<file path="src/rtl/ramb16_arb_pkg.sv">
// Shared types for the RAMB16_S1 two-port arbiter: FSM states, read owner and read-return tag.
`default_nettype none

package ramb16_arb_pkg;
  localparam int RAM_DEPTH = 16384;
  localparam int ADDR_W    = 14;

  typedef enum logic [1:0] {
    INIT  = 2'd0,
    CLEAR = 2'd1,
    RUN   = 2'd2
  } state_t;

  typedef enum logic {
    OWN_A = 1'b0,
    OWN_B = 1'b1
  } owner_t;

  typedef struct packed {
    logic   valid;
    owner_t owner;
  } rd_tag_t;
endpackage

`default_nettype wire

</file>
<file path="src/rtl/rr_arb2.sv">
// Two-way round-robin grant logic; the pointer names the port that wins a tie.
`default_nettype none

module rr_arb2
  import ramb16_arb_pkg::*;
(
  input  logic clk_i,
  input  logic rst_n_i,
  input  logic en_i,
  input  logic req_a_i,
  input  logic req_b_i,
  output logic gnt_a_o,
  output logic gnt_b_o
);

  owner_t ptr_q, ptr_d;

  assign gnt_a_o = en_i & req_a_i & (~req_b_i | (ptr_q == OWN_A));
  assign gnt_b_o = en_i & req_b_i & (~req_a_i | (ptr_q == OWN_B));

  always_comb begin
    ptr_d = ptr_q;
    if (gnt_a_o)      ptr_d = OWN_B;
    else if (gnt_b_o) ptr_d = OWN_A;
  end

  always_ff @(posedge clk_i or negedge rst_n_i) begin
    if (!rst_n_i) ptr_q <= OWN_A;
    else          ptr_q <= ptr_d;
  end

endmodule

`default_nettype wire

</file>
<file path="src/rtl/ramb16_s1_arb.sv">
// Round-robin sharing of one 16K x 1 WRITE_FIRST block RAM between requesters A and B.
// Define RAMB16_S1_ARB_CLEAR_EN to fill the RAM with CLEAR_VAL after reset before granting.
`default_nettype none

module ramb16_s1_arb #(
  parameter int   ADDR_W    = 14,
  parameter logic CLEAR_VAL = 1'b0
) (
  input  logic              CLK,
  input  logic              RST_N,
  input  logic              A_REQ,
  input  logic              A_WE,
  input  logic [ADDR_W-1:0] A_ADDR,
  input  logic              A_DI,
  output logic              A_GNT,
  output logic              A_RVALID,
  output logic              A_RDATA,
  input  logic              B_REQ,
  input  logic              B_WE,
  input  logic [ADDR_W-1:0] B_ADDR,
  input  logic              B_DI,
  output logic              B_GNT,
  output logic              B_RVALID,
  output logic              B_RDATA,
  output logic              RAM_EN,
  output logic              RAM_WE,
  output logic [ADDR_W-1:0] RAM_ADDR,
  output logic              RAM_DI,
  output logic              RAM_SSR,
  input  logic              RAM_DO,
  output logic              READY
);
  import ramb16_arb_pkg::*;

  state_t            state_q, state_d;
  logic              ready_q, ready_d;
  logic              ram_en_q, ram_en_d;
  logic              ram_we_q, ram_we_d;
  logic              ram_di_q, ram_di_d;
  logic [ADDR_W-1:0] ram_addr_q, ram_addr_d;
  rd_tag_t           tag0_q, tag0_d, tag1_q;
  logic              a_rdata_q, b_rdata_q;
  logic              clr_done;

`ifdef RAMB16_S1_ARB_CLEAR_EN
  logic [ADDR_W-1:0] clr_cnt_q;

  always_ff @(posedge CLK or negedge RST_N) begin
    if (!RST_N)                 clr_cnt_q <= '0;
    else if (state_q == CLEAR)  clr_cnt_q <= clr_cnt_q + ADDR_W'(1);
  end

  assign clr_done = (clr_cnt_q == ADDR_W'(RAM_DEPTH - 1));
`else
  logic unused_clear_val;
  assign unused_clear_val = CLEAR_VAL;
  assign clr_done         = 1'b1;
`endif

  // Grants only open once READY is visible, so no grant can precede READY.
  rr_arb2 u_arb (
    .clk_i   (CLK),
    .rst_n_i (RST_N),
    .en_i    (ready_q),
    .req_a_i (A_REQ),
    .req_b_i (B_REQ),
    .gnt_a_o (A_GNT),
    .gnt_b_o (B_GNT)
  );

  always_ff @(posedge CLK or negedge RST_N) begin
    if (!RST_N) state_q <= INIT;
    else        state_q <= state_d;
  end

  always_comb begin
    state_d = state_q;
    case (state_q)
`ifdef RAMB16_S1_ARB_CLEAR_EN
      INIT:    state_d = CLEAR;
`else
      INIT:    state_d = RUN;
`endif
      CLEAR:   if (clr_done) state_d = RUN;
      RUN:     state_d = RUN;
      default: state_d = INIT;
    endcase
  end

  always_comb begin
    ready_d      = (state_q == RUN);
    ram_en_d     = 1'b0;
    ram_we_d     = 1'b0;
    ram_addr_d   = ram_addr_q;
    ram_di_d     = ram_di_q;
    tag0_d.valid = 1'b0;
    tag0_d.owner = OWN_A;
`ifdef RAMB16_S1_ARB_CLEAR_EN
    if (state_q == CLEAR) begin
      ram_en_d   = 1'b1;
      ram_we_d   = 1'b1;
      ram_addr_d = clr_cnt_q;
      ram_di_d   = CLEAR_VAL;
    end else
`endif
    if (A_GNT) begin
      ram_en_d     = 1'b1;
      ram_we_d     = A_WE;
      ram_addr_d   = A_ADDR;
      ram_di_d     = A_DI;
      tag0_d.valid = ~A_WE;
      tag0_d.owner = OWN_A;
    end else if (B_GNT) begin
      ram_en_d     = 1'b1;
      ram_we_d     = B_WE;
      ram_addr_d   = B_ADDR;
      ram_di_d     = B_DI;
      tag0_d.valid = ~B_WE;
      tag0_d.owner = OWN_B;
    end
  end

  always_ff @(posedge CLK or negedge RST_N) begin
    if (!RST_N) begin
      ready_q    <= 1'b0;
      ram_en_q   <= 1'b0;
      ram_we_q   <= 1'b0;
      ram_addr_q <= '0;
      ram_di_q   <= 1'b0;
      tag0_q     <= '0;
      tag1_q     <= '0;
      a_rdata_q  <= 1'b0;
      b_rdata_q  <= 1'b0;
    end else begin
      ready_q    <= ready_d;
      ram_en_q   <= ram_en_d;
      ram_we_q   <= ram_we_d;
      ram_addr_q <= ram_addr_d;
      ram_di_q   <= ram_di_d;
      tag0_q     <= tag0_d;
      tag1_q     <= tag0_q;
      a_rdata_q  <= A_RDATA;
      b_rdata_q  <= B_RDATA;
    end
  end

  // RAM_DO is valid the cycle after the RAM samples its pins, i.e. when the tag reaches stage 1.
  assign A_RVALID = tag1_q.valid & (tag1_q.owner == OWN_A);
  assign B_RVALID = tag1_q.valid & (tag1_q.owner == OWN_B);
  assign A_RDATA  = A_RVALID ? RAM_DO : a_rdata_q;
  assign B_RDATA  = B_RVALID ? RAM_DO : b_rdata_q;

  assign RAM_EN   = ram_en_q;
  assign RAM_WE   = ram_we_q;
  assign RAM_ADDR = ram_addr_q;
  assign RAM_DI   = ram_di_q;
  assign RAM_SSR  = 1'b0;
  assign READY    = ready_q;

endmodule

`default_nettype wire
</file>
<file path="config.mk">
export PLATFORM = ihp-sg13g2
export DESIGN_NAME = ramb16_s1_arb
export DESIGN_NICKNAME = d
export VERILOG_FILES = /design/src/rtl/ramb16_arb_pkg.sv /design/src/rtl/rr_arb2.sv /design/src/rtl/ramb16_s1_arb.sv
export SDC_FILE = /design/constraint.sdc
export NUM_CORES = 1
export LEC_CHECK = 0
export ABC_AREA = 1
export BUFFER_PORTS_ARGS = -buffer_cell sg13g2_buf_2
export CELL_PAD_IN_SITES_DETAIL_PLACEMENT = 1
export CELL_PAD_IN_SITES_GLOBAL_PLACEMENT = 2
export CORE_ASPECT_RATIO = 1.75
export CORE_MARGIN = 20
export CORE_UTILIZATION = 28
export DETAILED_ROUTE_END_ITERATION = 8
export PLACE_DENSITY = 0.85
export SYNTH_ARGS = -nofsm -noshare
export SYNTH_HDL_FRONTEND = slang
export SYNTH_SLANG_ARGS = --single-unit
</file>
<file path="constraint.sdc">
create_clock -name CLK -period 1.2 [get_ports CLK]
set_clock_uncertainty 0.2 [all_clocks]
set_input_delay 0.24 -clock CLK [delete_from_list [all_inputs] [get_ports CLK]]
set_output_delay 0.24 -clock CLK [all_outputs]
set_load 0.02 [all_outputs]
</file>
==> impl_metrics.csv <==
group,metric,value,unit
run_status,status,"finished, violations left",
run_status,violations,"negative setup slack",
yosys,ys_ff_latch,26,
place,dp_hpwl,5070,um
yosys,ys_warn_count,1,
yosys,synth_fp_nets,197,
place,dp_cells,234,
floorplanning,nWellTaps,0,
clocking,tritoncts,"built",
grt,grtUsageTotal,0.0508,
routing,wl_metal2,4030,um
setup_path,worstPathRequired,0.76,ns
routing,drt_wl_total,6200,um
routing,first_iter_violations,49,
floorplanning,die_x,109,um
cells_and_area,layout.cells.non_filler,248,
clocking,clk_latency,0.20,ns
floorplanning,core,8040,sq um
sta,fin_crit_sh,1.01,
routing,first_pass_iters,4,
floorplanning,dieArea,17500,sq um
yosys,netlist_area,2330,sq um
setup_path,cp-end-kind,"output pin",
pwr,static-leakage-power,294,nW
setup_path,cp_cell_sequence,"nor2b_2 > mux2_1 > buf_8",
setup_path,max_stage_delay,0.19,ns
pwr,p_per_area,652,nW/um^2
clocking,clock-sinks,26,
grt,grt_pass1_vias,1299,
clocking,path_clk_slew,0.05,ns
yosys,syn_area_per_cell,14.6,sq um
routing,ant_nets,0,
routing,metal3_length,2170,um
routing,metal4_length,0,um
floorplanning,rows,31,
grt,grt_pass1_wl,9220,um
routing,via_count,1210,
routing,route.detailed.drc,0,
cells_and_area,layout.nets,285,
floorplanning,fp.dieH,161,um
setup_path,cpMaxStageDelayCell,"dfrbpq_1",
sta,drv_fanout,0,
setup_path,start_kind,"flip-flop",
floorplanning,io_pins,62,
cells_and_area,drive_gt1_frac,0.363,
floorplanning,start_util,0.290,
cells_and_area,multi_input_area,789,sq um
yosys,synthDistinctLibCells,17,
routing,wl_per_cell,25.0,um
setup_path,crit_arrival,0.77,ns
sta,drv_slew,0,
sta,hold_slack,0.00153,ns
place,gp_congestion,0.541,
cells_and_area,antenna_cells,0,
place,portBuffers,60,
clocking,cts_buffers,5,
routing,vias_per_cell,4.88,
grt,antenna_found_initial,0,
cells_and_area,register_area,1280,sq um
sta,rsz0062_at_grt,"yes",
sta,relSlewSlack,0.900,
sta,tightest_slew,0.250,ns
cells_and_area,final_common_cell,"buf_2",
sta,tns,-0.00978,ns
grt,grt_overflow,0,
clocking,cts-root-buf,"buf_4",
sta,setup_viol,1,
setup_path,worstPathMaxFanout,2,
sta,hold_viol,0,
cells_and_area,fin_util,0.395,
clocking,htreeDepth,2,
pwr,ir_drop,10.6,mV
cells_and_area,synthToLayoutAreaGrowth,36.2,%
cells_and_area,fillerInstances,625,
flow_run,drv_cap,0,
sta,timing.final.ws_setup,-0.00978,ns
worst_hold_path,hold_path_class,"reg -> reg",
place,place_ws,0.0331,ns
sta,period_minus_slack,1.21,ns
setup_path,critPathKind,"reg -> out",
yosys,synthCells,160,
cells_and_area,mostFrequentLayoutCells,"63 x buf_2, 41 x nand2_1, 35 x inv_1, 30 x nand3_1, 25 x dfrbpq_1",
sta,fmax,827,MHz
clocking,clockBufferDepth,2,
grt,grt_max_degree,9,
yosys,synth_seq_area_share,0.546,
-- what timing repair did --
action / CTS / global route
resized for setup: 5 / 4
endpoints found under the setup margin: 3 / 14
setup buffers: 3 / 3
hold buffers: 1 / 0
pin swaps: 0 / 1
endpoints found under the hold margin: 1 / 0
-- sequential cells by signal (all words and copies together), names as in the netlist --
register     flops
RAM_ADDR        14
tag0_q           2
tag1_q           2
RAM_DI           1
RAM_EN           1
RAM_WE           1
READY            1
a_rdata_q        1
b_rdata_q        1
state_q          1
u_arb.ptr_q      1
-- power breakdown --
group	switching, mW	internal, mW
Combinational	0.216	0.179
Clock	0.190	0.159
Sequential	0.0317	1.30
Total	0.438	1.63
-- area by class of cell --
cell class	count	area share
Multi-Input combinational cell	90	0.248
Sequential cell	26	0.401
Clock inverter	2	0.00343
Inverter	36	0.0645
Clock buffer	5	0.0228
Tie cell	2	0.00457
Timing Repair Buffer	87	0.255
-- routing by layer --
metal   vias up  part of all wire  track usage
Metal5        -                 0            0
Metal4        0                 0            0
Metal1      677                 -            -
Metal3        0              0.35       0.0602
Metal2      533              0.65        0.156
-- worst max-delay path, delay by kind of cell (launching register included) --
kind,cells,cell delay [ns]
mux,1,0.19
simple gates,1,0.11
buf+inv,1,0.09
flops,1,0.19
-- metrics by stage --
step,area (sq um),total power [mW]
floorplan,2330,1.52
global placement,2980,1.70
detailed placement,2980,1.71
CTS,3140,2.08
global route,3180,2.16
finish,3180,2.07
-- cell families (layout without fill, tap and decap cells) --
family / count (synthesis) / after routing / share of synthesized area
buf+inv: 42 / 130 / 0.115
compound gates: 4 / 4 / 0.0156
other cells: 2 / 2 / 0.00622
mux: 2 / 2 / 0.0156
simple gates: 84 / 84 / 0.302
flops: 26 / 26 / 0.546
-- worst paths after layout --
path	start	endpoint	slack, ns	cells after the start
worst min register to register	tag0_q[1]$_DFF_PN0_	tag1_q[1]$_DFF_PN0_	0.002	0
worst max-delay path	tag1_q[1]$_DFF_PN0_	A_RDATA	-0.01	3
max in group asynchronous	RST_N	RAM_ADDR[12]$_DFFE_PN0P_	0.44	2
min in group asynchronous	RST_N	RAM_ADDR[3]$_DFFE_PN0P_	0.04	1
worst min-delay path	tag0_q[1]$_DFF_PN0_	tag1_q[1]$_DFF_PN0_	0.002	0
worst max register to register	READY$_DFF_PN0_	RAM_ADDR[1]$_DFFE_PN0P_	0.08	7
-- cells in the mapped netlist, drive strengths merged --
library cell / n / area, sq um
mux2: 2 / 36.3
tielo: 1 / 7.26
nand2: 52 / 414
nor2b: 1 / 9.07
nand2b: 1 / 9.07
inv: 36 / 203
buf: 6 / 65.3
dfrbpq: 26 / 1270
a21oi: 1 / 9.07
o21ai: 3 / 27.2
nand3: 30 / 272
tiehi: 1 / 7.26
No activity file was read; power rests on OpenSTA's default activity.
